===== config.mk =====
export PLATFORM = ihp-sg13g2
export DESIGN_NAME = memctrl_rr
export DESIGN_NICKNAME = d
export VERILOG_FILES = /design/src/rtl/memctrl_pkg.sv /design/src/rtl/memctrl_rr_arbiter.sv /design/src/rtl/memctrl_rr.sv
export SDC_FILE = /design/constraint.sdc
export NUM_CORES = 1
export LEC_CHECK = 0
export ABC_AREA = 1
export BUFFER_PORTS_ARGS = -buffer_cell sg13g2_buf_2
export CORE_MARGIN = 24
export CORE_UTILIZATION = 42
export CTS_CLUSTER_SIZE = 6
export DETAILED_ROUTE_END_ITERATION = 8
export SETUP_SLACK_MARGIN = 0.1
export SLEW_MARGIN = 40
export SYNTH_ARGS = -nofsm -noshare
export SYNTH_HDL_FRONTEND = slang
export SYNTH_HIERARCHICAL = 1
export SYNTH_SLANG_ARGS = --single-unit

===== constraint.sdc =====
create_clock -name clk_in -period 3.1 [get_ports clk_in]
set_input_delay 0 -clock clk_in [delete_from_list [all_inputs] [get_ports clk_in]]
set_output_delay 0 -clock clk_in [all_outputs]
set_load 0.005 [all_outputs]

===== src/rtl/memctrl_pkg.sv =====
// Shared constants and helpers for the round-robin byte-serial memory controller.
package memctrl_pkg;

    localparam logic [2:0] W_B  = 3'd0;
    localparam logic [2:0] W_H  = 3'd1;
    localparam logic [2:0] W_W  = 3'd2;
    localparam logic [2:0] W_BU = 3'd4;
    localparam logic [2:0] W_HU = 3'd5;

    localparam logic [1:0] ST_IDLE = 2'd0;
    localparam logic [1:0] ST_XFER = 2'd1;
    localparam logic [1:0] ST_DONE = 2'd2;

    // Codes 3/6/7 are not real widths and fall through to a full word.
    function automatic logic [2:0] width_to_nbytes(input logic [2:0] w);
        logic [2:0] n;
        case (w)
            W_B, W_BU: n = 3'd1;
            W_H, W_HU: n = 3'd2;
            W_W:       n = 3'd4;
            default:   n = 3'd4;
        endcase
        return n;
    endfunction

    function automatic logic [31:0] extend_load(input logic [31:0] raw,
                                                input logic [2:0]  nbytes,
                                                input logic        sgn);
        logic [31:0] v;
        case (nbytes)
            3'd1:    v = sgn ? {{24{raw[7]}}, raw[7:0]}   : {24'd0, raw[7:0]};
            3'd2:    v = sgn ? {{16{raw[15]}}, raw[15:0]} : {16'd0, raw[15:0]};
            default: v = raw;
        endcase
        return v;
    endfunction

endpackage


===== src/rtl/memctrl_rr_arbiter.sv =====
// Combinational round-robin picker: first requester strictly after ptr_i, wrapping.
module rr_arbiter #(
    parameter int N    = 2,
    parameter int CH_W = 3
) (
    input  logic [N-1:0]    req_i,
    input  logic [CH_W-1:0] ptr_i,
    output logic [N-1:0]    gnt_o,
    output logic [CH_W-1:0] gnt_idx_o,
    output logic            any_o
);
    logic [CH_W-1:0] cur_s;
    logic            hit_s;

    // Walk the ring once starting after the last winner.
    always_comb begin
        cur_s     = ptr_i;
        hit_s     = 1'b0;
        gnt_idx_o = '0;
        any_o     = 1'b0;
        for (int i = 0; i < N; i++) begin
            cur_s     = (cur_s == CH_W'(N - 1)) ? '0 : cur_s + CH_W'(1);
            hit_s     = req_i[cur_s] && !any_o;
            gnt_idx_o = hit_s ? cur_s : gnt_idx_o;
            any_o     = any_o || hit_s;
        end
        gnt_o = any_o ? (N'(1) << gnt_idx_o) : '0;
    end

endmodule


===== src/rtl/memctrl_rr.sv =====
// N-channel byte-serial memory controller: round-robin arbitration onto one 8-bit RAM port,
// little-endian 1/2/4-byte sequencing, sign/zero-extended load return.
module memctrl_rr
    import memctrl_pkg::*;
#(
    parameter int NUM_CH = 2,
    parameter int ADDR_W = 32,
    parameter int CH_W   = 3
) (
    input  logic                     clk_in,
    input  logic                     rst_in,
    input  logic                     rdy_in,
    input  logic [7:0]               mem_din,
    output logic [7:0]               mem_dout,
    output logic [ADDR_W-1:0]        mem_a,
    output logic                     mem_wr,
    input  logic [NUM_CH-1:0]        req,
    input  logic [NUM_CH-1:0]        we,
    input  logic [3*NUM_CH-1:0]      width,
    input  logic [ADDR_W*NUM_CH-1:0] addr,
    input  logic [32*NUM_CH-1:0]     wdata,
    output logic [NUM_CH-1:0]        grant,
    output logic [NUM_CH-1:0]        done,
    output logic [31:0]              rdata,
    output logic                     busy
);
    logic [1:0]        state_q, state_d;
    logic [CH_W-1:0]   ch_q, ch_d, ptr_q, ptr_d, gnt_idx_s;
    logic              we_q, we_d, sgn_q, sgn_d, busy_q, busy_d, mem_wr_q, mem_wr_d, any_s;
    logic [2:0]        nbytes_q, nbytes_d, idx_q, idx_d, cap_k_s, sel_w_s;
    logic [ADDR_W-1:0] addr_q, addr_d, mem_a_q, mem_a_d;
    logic [31:0]       wdata_q, wdata_d, data_q, data_d, rdata_q, rdata_d, cap_s;
    logic [7:0]        mem_dout_q, mem_dout_d;
    logic [NUM_CH-1:0] grant_q, grant_d, done_q, done_d, gnt_s;
    logic [2:0]        width_a [NUM_CH];
    logic [ADDR_W-1:0] addr_a  [NUM_CH];
    logic [31:0]       wdata_a [NUM_CH];

    rr_arbiter #(.N(NUM_CH), .CH_W(CH_W)) u_arb (
        .req_i     (req),
        .ptr_i     (ptr_q),
        .gnt_o     (gnt_s),
        .gnt_idx_o (gnt_idx_s),
        .any_o     (any_s)
    );

    // Split the flattened per-channel buses into indexable arrays.
    always_comb begin
        for (int i = 0; i < NUM_CH; i++) begin
            width_a[i] = width[i*3 +: 3];
            addr_a[i]  = addr[i*ADDR_W +: ADDR_W];
            wdata_a[i] = wdata[i*32 +: 32];
        end
    end

    // Next-state logic; cap_s is the load word with this cycle's RAM byte merged in.
    always_comb begin
        state_d    = state_q;
        ch_d       = ch_q;
        ptr_d      = ptr_q;
        we_d       = we_q;
        sgn_d      = sgn_q;
        busy_d     = busy_q;
        nbytes_d   = nbytes_q;
        idx_d      = idx_q;
        addr_d     = addr_q;
        wdata_d    = wdata_q;
        data_d     = data_q;
        rdata_d    = rdata_q;
        grant_d    = grant_q;
        done_d     = done_q;
        mem_a_d    = mem_a_q;
        mem_wr_d   = mem_wr_q;
        mem_dout_d = mem_dout_q;
        sel_w_s    = width_a[gnt_idx_s];
        cap_k_s    = idx_q - 3'd2;
        cap_s      = data_q;
        cap_s[{cap_k_s[1:0], 3'b000} +: 8] = mem_din;

        case (state_q)
            ST_IDLE: begin
                mem_wr_d = 1'b0;
                mem_a_d  = '0;
                if (any_s) begin
                    ch_d       = gnt_idx_s;
                    we_d       = we[gnt_idx_s];
                    nbytes_d   = width_to_nbytes(sel_w_s);
                    sgn_d      = !sel_w_s[2];
                    addr_d     = addr_a[gnt_idx_s];
                    wdata_d    = wdata_a[gnt_idx_s];
                    data_d     = 32'd0;
                    grant_d    = gnt_s;
                    ptr_d      = gnt_idx_s;
                    busy_d     = 1'b1;
                    mem_a_d    = addr_a[gnt_idx_s];
                    mem_wr_d   = we[gnt_idx_s];
                    mem_dout_d = wdata_a[gnt_idx_s][7:0];
                    idx_d      = 3'd1;
                    state_d    = ST_XFER;
                end else begin
                    grant_d = '0;
                end
            end
            ST_XFER: begin
                grant_d = '0;
                if (idx_q < nbytes_q) begin
                    mem_a_d    = addr_q + ADDR_W'(idx_q);
                    mem_wr_d   = we_q;
                    mem_dout_d = wdata_q[{idx_q[1:0], 3'b000} +: 8];
                end else begin
                    mem_a_d  = '0;
                    mem_wr_d = 1'b0;
                end
                // RAM returns the byte for address k-2 at edge k.
                if (!we_q && idx_q >= 3'd2) begin
                    data_d = cap_s;
                end else begin
                    data_d = data_q;
                end
                if (idx_q == nbytes_q + 3'd1) begin
                    done_d  = NUM_CH'(1) << ch_q;
                    rdata_d = we_q ? rdata_q : extend_load(cap_s, nbytes_q, sgn_q);
                    busy_d  = 1'b0;
                    state_d = ST_DONE;
                end else begin
                    idx_d = idx_q + 3'd1;
                end
            end
            ST_DONE: begin
                done_d  = '0;
                grant_d = '0;
                state_d = ST_IDLE;
            end
            default: begin
                done_d   = '0;
                grant_d  = '0;
                busy_d   = 1'b0;
                mem_wr_d = 1'b0;
                state_d  = ST_IDLE;
            end
        endcase
    end

    // State registers: reset wins, rdy_in low freezes everything.
    always_ff @(posedge clk_in) begin
        if (rst_in) begin
            state_q    <= ST_IDLE;
            ch_q       <= '0;
            ptr_q      <= CH_W'(NUM_CH - 1);
            we_q       <= 1'b0;
            sgn_q      <= 1'b0;
            busy_q     <= 1'b0;
            nbytes_q   <= 3'd0;
            idx_q      <= 3'd0;
            addr_q     <= '0;
            wdata_q    <= 32'd0;
            data_q     <= 32'd0;
            rdata_q    <= 32'd0;
            grant_q    <= '0;
            done_q     <= '0;
            mem_a_q    <= '0;
            mem_wr_q   <= 1'b0;
            mem_dout_q <= 8'd0;
        end else if (rdy_in) begin
            state_q    <= state_d;
            ch_q       <= ch_d;
            ptr_q      <= ptr_d;
            we_q       <= we_d;
            sgn_q      <= sgn_d;
            busy_q     <= busy_d;
            nbytes_q   <= nbytes_d;
            idx_q      <= idx_d;
            addr_q     <= addr_d;
            wdata_q    <= wdata_d;
            data_q     <= data_d;
            rdata_q    <= rdata_d;
            grant_q    <= grant_d;
            done_q     <= done_d;
            mem_a_q    <= mem_a_d;
            mem_wr_q   <= mem_wr_d;
            mem_dout_q <= mem_dout_d;
        end
    end

    assign mem_a    = mem_a_q;
    assign mem_wr   = mem_wr_q;
    assign mem_dout = mem_dout_q;
    assign grant    = grant_q;
    assign done     = done_q;
    assign rdata    = rdata_q;
    assign busy     = busy_q;

endmodule

==> impl_metrics.toml, run 1 <==
[run_status]
status = "finished, violations left"
violations = "max-fanout violations"

[cts]
cts_tree = "built"
cts.clk_slew.worst_paths_ns = 0.03
htree_num_levels = 5
cts_buffers = 49
cts_resized = 0
post-cts-setup-buffers = 0
insertion_delay_ns = 0.37
clock_sink_count = 188
cts_buffer_depth = 3
ctsRootBufferMaster = "buf_8"
postCtsHoldBufs = 143

[grt]
grt_first_pass_wirelength_microns = 71200
grt_max_degree = 17
grt_pass1_vias = 10826
gr-usage-all-layers_pct = 9.20
antenna_found_initial = 0
grt_remaining_overflow = 0

[timing]
period_minus_slack_ns = 2.64
rsz0062_at_grt = "false"
setup_tns_ns = 0
max_clock_freq_mhz = 378
fin_worst_skew_ns = 0.00709
fin_ws_ns = 0.457
slew-limit-headroom_pct = 82.7
drv_slew = 0
finalCritPeriodShare_pct = 85.3
drv_fanout = 1
hold_violations = 0
finalSetupViolCount = 0
tightest_slew_ns = 0.434

[route]
vias_per_cell = 5.49
vias = 10276
drc = 0
firstDrtPassIters = 5
drtIter0Drc = 567
wl_per_cell_microns = 24.7
drt-total-wl_microns = 46300
ant_nets = 0

[synth]
ys_ff_latch = 188
synth.area.top_cells = "dfrbpq_1 (50%), a21oi_1 (13%), o21ai_1 (8.7%)"
syn_avg_cell_area_sq_um = 15.0
yosys_warnings = 4
yosysTopAreaCellShare_pct = 49.8
seq_area_frac_synth_pct = 49.8
yosys.area.top_type = "dfrbpq_1"
synth_cells = 1236
synth_area_sq_um = 18500
synth_cell_types = 27

[floorplan]
taps = 0
coreArea_sq_um = 42800
start_util_pct = 43.2
ios = 227
die_area_sq_um = 66500
dieWidth_microns = 258
rows = 54
die_h_microns = 258

[layout]
nNetsFinal = 2018
final_util_pct = 60.5
layout-drive-gt1-share_pct = 15.8
area_growth_pct = 40.1
diodes = 0
multiInputGateArea_sq_um = 7960
n_fill_cell = 2282
ff_latch_area_sq_um = 9210

[setup_path]
start_kind = "register"
cp_slowest_cell = "dfrbpq_1"
arrival_ns = 2.89
reg2reg_to = "mem_a[31]"
crit_fanout = 7
worstPathCellList = "nand2_2 -> o21ai_1 -> nand2_2 -> nand2_2 -> nand4_1 -> nor3_2 -> nand4_1 -> nor3_2 -> nand3_1 -> nor3_2 -> nand3_1 -> nor3_2 -> nand2_2 -> nand2_1 -> nand3_1 -> a21oi_2"
r2r_slack_ns = 0.46
path_class = "reg2reg"
critical-path-max-stage-delay_ns = 0.25
cp.required_ns = 3.35
end_kind = "register"
r2r-start = "idx_q[0]"
critical_path.startpoint = "idx_q[0]"
reg2reg_depth = 16

[hold_path]
hp-start = "wdata[4]"
min_path_cells = 5
min_path_type = "in2reg"
min_to = "mem_dout[4]"

[place]
gp_congestion = 0.586
port_buffers = 226
pre_cts_ws_ns = 0.507
dp_hpwl_microns = 34900

[power_and_ir_drop]
cellLeakagePower_nw = 1230
vdd_drop_max_v = 0.00426
power_density_nw_per_um2 = 259

[job]
cap_violations = 0
-- worst max-delay path, delay by kind of cell (launching register included) --
kind	cells	cell delay, ns
flops	1	0.25
simple gates	14	2.01
compound gates	2	0.25
-- area by class of cell --
class / instances / area share (%)
inverter: 105 / 2.26
tie: 188 / 5.27
clock buffer: 49 / 5.81
timing repair buffer: 490 / 20.3
sequential: 188 / 35.5
multi-input combinational: 847 / 30.7
clock inverter: 4 / 0.0840
-- how the worst max path moves through the flow --
| stage | slack, ns | to |
|---|---|---|
| floorplan | 0.97 | mem_a[31] |
| global placement | 0.57 | mem_a[31] |
| detailed placement | 0.51 | mem_a[31] |
| CTS | 0.49 | mem_a[31] |
| global route | 0.24 | mem_a[31] |
| finish | 0.46 | mem_a[31] |
-- cell usage in the layout (no fill, tap or decap) --
| master | instances |
|---|---|
| buf_2 | 226 |
| a21oi_1 | 266 |
| nor3_1 | 45 |
| inv_4 | 2 |
| nor2_2 | 2 |
| buf_16 | 16 |
| inv_2 | 2 |
| nor2_1 | 114 |
| nand2b_1 | 14 |
| o21ai_1 | 177 |
| a21oi_2 | 1 |
| buf_1 | 121 |
| mux2_1 | 54 |
| a22oi_1 | 18 |
| nand4_1 | 2 |
| inv_1 | 105 |
| nor3_2 | 4 |
| tiehi | 188 |
| and2_1 | 1 |
| nor2b_1 | 26 |
| dfrbpq_1 | 188 |
| nand3_1 | 35 |
| nand3b_1 | 1 |
| dlygate4sd3_1 | 143 |
| nand2_1 | 72 |
| nand2_2 | 10 |
| xnor2_1 | 4 |
| a21o_1 | 1 |
| buf_8 | 33 |
-- synth_stat cells --
cell,count
and2_1,1
inv_1,101
tiehi,1
nand2b_1,14
nand4_1,2
mux2_1,54
nor2b_1,26
inv_2,2
a21oi_1,266
xnor2_1,4
inv_4,2
nor3_2,4
nor2_1,114
nor3_1,45
nand2_1,72
dfrbpq_1,188
nand2_2,10
o21ai_1,177
buf_1,92
buf_8,2
buf_4,1
a21o_1,1
nand3b_1,1
a21oi_2,1
nor2_2,2
a22oi_1,18
nand3_1,35
-- cell families (layout without fill, tap and decap cells) --
family	Yosys count	after routing	share of synthesized area, %
simple gates	326	326	14.5
compound gates	463	463	22.9
mux	54	54	5.30
flops	188	188	49.8
xor+xnor	4	4	0.314
buf+inv	200	648	7.11
other cells	1	188	0.0393
-- sequential cells by signal, summed over array words and instances (netlist names), 8 cells and up --
signal / flops
addr_q: 32
data_q: 32
mem_a: 32
mem_dout: 8
rdata: 32
wdata_q: 32
-- per-stage QoR --
| stage | area [sq um] | cells | hold WS [ns] | total power, mW |
|---|---|---|---|---|
| global route | 25900 | 1871 | 0.0230 | 6.94 |
| global placement | 22000 | 1675 | 0.173 | 4.25 |
| floorplan | 19800 | 1423 | 0.150 | 4.00 |
| finish | 25900 | 1871 | 0.0178 | 6.71 |
| CTS | 25900 | 1871 | 0.00148 | 6.72 |
| detailed placement | 22000 | 1675 | 0.178 | 4.27 |
-- per-layer routing --
metal   vias up  routed length (microns)  global-route usage (%)
Metal1     5438                        -                       -
Metal2     4624                    24200                    22.4
Metal4        2                     1210                   0.217
Metal5        -                       12                       0
Metal3      212                    20800                    14.9
-- power breakdown --
part / internal [mW] / switching, mW
clock network: 1.54 / 0.773
registers: 3.50 / 0.0650
logic: 0.400 / 0.430
total: 5.44 / 1.27
No activity file was read; power rests on OpenSTA's default activity.
==> run 2, diff against run 1 <==
--- a/config.mk
+++ b/config.mk
@@ -5,7 +5,6 @@
 export SDC_FILE = /design/constraint.sdc
 export NUM_CORES = 1
 export LEC_CHECK = 0
-export ABC_AREA = 1
 export BUFFER_PORTS_ARGS = -buffer_cell sg13g2_buf_2
 export CORE_MARGIN = 24
 export CORE_UTILIZATION = 42
==> impl_metrics.toml, run 2 <==
[run_status]
status = "finished, violations left"
violations = "max-fanout violations"

[layout]
final_area_sq_um = 26600
diodes = 0
layout-drive-gt1-share_pct = 15.6
final_util_pct = 60.0
nNetsFinal = 1973
layout_commonest_cell = "buf_2"
finalNonFillerCells = 1826
mostFrequentLayoutCells = "buf_2 (226), dfrbpq_1 (188), tiehi (188)"
area_growth_pct = 38.7

[floorplan]
taps = 0
ios = 227
rows = 55
die_area_sq_um = 68600
start_util_pct = 43.3
dieWidth_microns = 262
die_h_microns = 262
coreArea_sq_um = 44400

[synth]
post-synth-top-count-cell = "dfrbpq_1"
synth_cell_types = 34
synth.area.top_cells = "dfrbpq_1 (48%), mux2_1 (8.7%), nor2_1 (6.3%)"
synth_area_sq_um = 19200
ys.flop_type = "dfrbpq_1"
synth-simple-area-share_pct = 21.9
ys_ff_latch = 188
synthTopCellsByCount = "dfrbpq_1 (188), nor2_1 (166), nand2_1 (161)"
synth.mux.area_fraction_pct = 10.3
synth_compound_area_share_pct = 11.7
syn_avg_cell_area_sq_um = 16.0
synth_comb_area_leader = "simple AND/OR/NAND/NOR gates"
synth_cells = 1197
yosys_warnings = 4
seq_area_frac_synth_pct = 47.9
synth_xor_area_share_pct = 2.64
yosysTopAreaCellShare_pct = 47.9
yosys.area.top_type = "dfrbpq_1"

[cts]
htree_num_levels = 5
insertion_delay_ns = 0.37
cts.clk_slew.worst_paths_ns = 0.03
cts_tree = "built"
ctsRootBufferMaster = "buf_8"
clock_sink_count = 188
cts_buffers = 49
post-cts-setup-buffers = 0
cts_buffer_depth = 3

[setup_path]
start_kind = "register"
cp_slowest_cell = "dlygate4sd3_1"
path_class = "reg2reg"
cp.required_ns = 3.35
arrival_ns = 2.56
critical-path-max-stage-delay_ns = 0.41
r2r_slack_ns = 0.79
reg2reg_depth = 10
worstPathCellList = "nand2_1 -> and2_1 -> buf_1 -> buf_1 -> mux2_1 -> dlygate4sd3_1 -> nor3_1 -> dlygate4sd3_1 -> a21oi_1 -> nor2_1"
critical_path.startpoint = "ptr_q[0]"
reg2reg_to = "nbytes_q[0]"
r2r-start = "ptr_q[0]"
end_kind = "register"
setup.worst_path.end = "nbytes_q[0]"
crit_fanout = 8

[place]
port_buffers = 226
dp_hpwl_microns = 35500
placed_area_sq_um = 22600
gp_congestion = 0.577
placedCellCount = 1622

[timing]
finalCritPeriodShare_pct = 74.5
period_minus_slack_ns = 2.31
setup_tns_ns = 0
tightest_slew_ns = 0.448
max_clock_freq_mhz = 433
whs_ns = 0.0313
drv_slew = 0
slew-limit-headroom_pct = 82.2
finalSetupViolCount = 0
drv_fanout = 1
rsz0062_at_grt = "false"
fin_worst_skew_ns = 0.00809
hold_violations = 0

[grt]
antenna_found_initial = 0
gr-usage-all-layers_pct = 9.16
grt_first_pass_wirelength_microns = 73600
grt_max_degree = 17
grt_pass1_vias = 10719
grt_remaining_overflow = 0

[route]
wl_metal4_microns = 930
wl_metal3_microns = 22200
drc = 0
firstDrtPassIters = 4
ant_nets = 0
wl_per_cell_microns = 26.3
metal2_length_microns = 24900
drtIter0Drc = 522
vias_per_cell = 5.56
vias = 10145
drt-total-wl_microns = 48100

[job]
cap_violations = 0

[hold_path]
min_path_type = "in2reg"

[power_and_ir_drop]
cellLeakagePower_nw = 1290
power_density_nw_per_um2 = 253
vdd_drop_max_v = 0.00590
[run 2: cell types whose count changed in the layout (fill, tap and decap cells not counted), sizes merged, moves of 46 or more]
cell / previous run / this run
inv: 109 / 47
a221oi: 0 / 46
o21ai: 177 / 65
a21oi: 267 / 56
nand2: 82 / 161
nor2: 116 / 167
[run 2: metal layers]
| metal | vias to the layer above | share of wire, % | track usage (%) |
|---|---|---|---|
| Metal2 | 4647 | 52 | 21.9 |
| Metal1 | 5323 | - | - |
| Metal3 | 175 | 46 | 15.3 |
| Metal4 | 0 | 1.9 | 0.0502 |
| Metal5 | - | 0 | 0 |
[run 2: stage by stage]
stage          total power, mW  setup slack, ns
3_3_place_gp              4.29             1.29
5_1_grt                   6.99            0.656
4_1_cts                   6.77            0.798
3_5_place_dp              4.30             1.16
2_1_floorplan             4.03             1.77
6_report                  6.75            0.791
[run 2: repair_timing]
item / CTS / global route
endpoints found under the hold margin: 115 / 0
resized for setup: 0 / 0
setup endpoints to repair: 0 / 0
hold buffers: 151 / 0
[run 2: cells by family after synthesis]
group,after synthesis
xor+xnor,35
flops,188
simple gates,518
compound gates,207
other cells,1
mux,100
buf+inv,148
[run 2: worst max-delay path: cells and delay by family (launching register included)]
kind	cells	cell delay, ns
AOI/OAI and AO/OA	1	0.04
buffers and inverters	4	1.23
DFF	1	0.21
muxes	1	0.25
and+or+nand+nor	4	0.45
[run 2: area by class of cell]
class	instances	area [sq um]
clock buffers	49	1500
clock inverters	4	21.8
fillers	2328	17800
inverters	43	234
multi-input cells	860	8930
flip-flops and latches	188	9210
tie cells	188	1360
repair buffers	494	5370
[run 2: power by group]
part	total, mW	internal (mW)	switching (mW)
combinational	0.883	0.454	0.429
clock	2.32	1.54	0.782
sequential	3.55	3.48	0.0691
total	6.75	5.47	1.28
[run 2: worst min path at each step]
stage / from / endpoint / depth (start not counted)
after global routing: addr[43] / mem_a[11] / 4
after detailed placement: mem_din[6] / data_q[6] / 3
after CTS: wdata[1] / wdata_q[1] / 5
after floorplan: mem_din[4] / data_q[4] / 2
final: addr[0] / mem_a[0] / 4
after global placement: mem_din[6] / data_q[6] / 3
==> run 3, diff against run 2 <==
==> constraint.sdc (replaced) <==
create_clock -name clk_in -period 2.2 [get_ports clk_in]
set_input_delay 0 -clock clk_in [delete_from_list [all_inputs] [get_ports clk_in]]
set_output_delay 0 -clock clk_in [all_outputs]
set_load 0.005 [all_outputs]
==> impl_metrics.toml, run 3 (synthesized netlist as in run 2, its figures left out) <==
[run_status]
status = "finished, violations left"
violations = "max-fanout violations"

[setup_path]
crit_fanout = 8
start_kind = "register"
path_class = "reg2reg"
arrival_ns = 2.16
end_kind = "register"
cp.required_ns = 2.44

[layout]
layout_commonest_cell = "buf_2"
layout-drive-gt1-share_pct = 15.7
area_growth_pct = 38.4
diodes = 0
mostFrequentLayoutCells = "buf_2 (228), dfrbpq_1 (188), tiehi (188)"
nNetsFinal = 1973
finalNonFillerCells = 1826
n_fill_cell = 2320

[floorplan]
taps = 0
die_area_sq_um = 68600
die_h_microns = 262
rows = 55
dieWidth_microns = 262
ios = 227
coreArea_sq_um = 44400
start_util_pct = 43.3

[hold_path]
min_path_type = "in2reg"

[timing]
hold_violations = 0
drv_fanout = 1
tightest_slew_ns = 0.434
whs_ns = 0.0214
period_minus_slack_ns = 1.91
finalCritPeriodShare_pct = 87.0
fin_worst_skew_ns = 0.00888
rsz0062_at_grt = "false"
drv_slew = 0
setup_tns_ns = 0
max_clock_freq_mhz = 522
finalSetupViolCount = 0
slew-limit-headroom_pct = 82.7

[cts]
clock_sink_count = 188
cts_buffer_depth = 3
ctsRootBufferMaster = "buf_8"
cts_buffers = 49
cts_tree = "built"
post-cts-setup-buffers = 0
cts.clk_slew.worst_paths_ns = 0.03
htree_num_levels = 5
insertion_delay_ns = 0.37

[route]
wl_per_cell_microns = 26.1
vias = 10052
drtIter0Drc = 596
firstDrtPassIters = 4
drt-total-wl_microns = 47600
drc = 0
vias_per_cell = 5.50
ant_nets = 0

[grt]
grt_max_degree = 17
grt_first_pass_wirelength_microns = 72900
antenna_found_initial = 0
gr-usage-all-layers_pct = 9.05
grt_remaining_overflow = 0
grt_pass1_vias = 10664

[place]
dp_hpwl_microns = 35300
placedCellCount = 1629
port_buffers = 226
gp_congestion = 0.585

[power_and_ir_drop]
finalPower_mw = 9.50
vdd_drop_max_v = 0.0106
power_density_nw_per_um2 = 357
cellLeakagePower_nw = 1300

[job]
cap_violations = 0
==> run 3: cell count changes in the layout (fill, tap and decap cells not counted) <==
cell / before / now
dlygate4sd3_1: 151 / 144
buf_1: 117 / 121
buf_2: 226 / 228
buf_8: 33 / 34
==> run 3: power by group <==
group	internal, mW	switching [mW]
Combinational	0.637	0.602
Clock	2.16	1.09
Sequential	4.90	0.0989
Total	7.70	1.79
==> run 3: final timing paths <==
check	from	to	slack [ns]	cells past startpoint
worst max-delay path	ptr_q[0]	wdata_q[5]	0.29	8
worst min-delay path	addr[22]	addr_q[22]	0.02	4
worst max register to register	ptr_q[0]	wdata_q[5]	0.29	8
worst min register to register	mem_dout[6]	mem_dout[6]	0.29	2
==> run 3: repair_timing <==
item | 4_1_cts | 5_1_grt
endpoints found under the hold margin | 112 | 0
setup endpoints to repair | 0 | 0
resized for setup | 0 | 0
hold buffers | 144 | 0
==> run 3: layout make-up <==
type	count	area (sq um)	area share (%)
Sequential cell	188	9210	34.6
Multi-Input combinational cell	860	8930	33.6
Timing Repair Buffer	494	5320	20.0
Clock buffer	49	1500	5.66
Tie cell	188	1360	5.13
Inverter	43	234	0.880
Clock inverter	4	21.8	0.0819
==> run 3: worst max-delay path, cell delays in order (launching register included) <==
cell           delay, ns
dfrbpq_1            0.22
nand2_1             0.07
and2_1              0.26
buf_1               0.26
buf_1               0.23
a21oi_1             0.15
dlygate4sd3_1       0.43
o21ai_1             0.08
nor2b_1             0.10
==> run 3: metal layers <==
metal   track usage (%)  routed length [microns]
Metal5                0                        0
Metal4            0.169                     1150
Metal3             15.0                    21600
Metal2             21.7                    24800
==> run 3: metrics by stage <==
stage | cell area (sq um) | worst slack (ns) | utilization, %
2_1_floorplan | 20600 | 0.868 | -
3_3_place_gp | 22700 | 0.508 | 51.1
3_5_place_dp | 22700 | 0.454 | 51.1
4_1_cts | 26600 | 0.256 | 59.9
5_1_grt | 26600 | 0.143 | 59.9
6_report | 26600 | 0.285 | 59.9
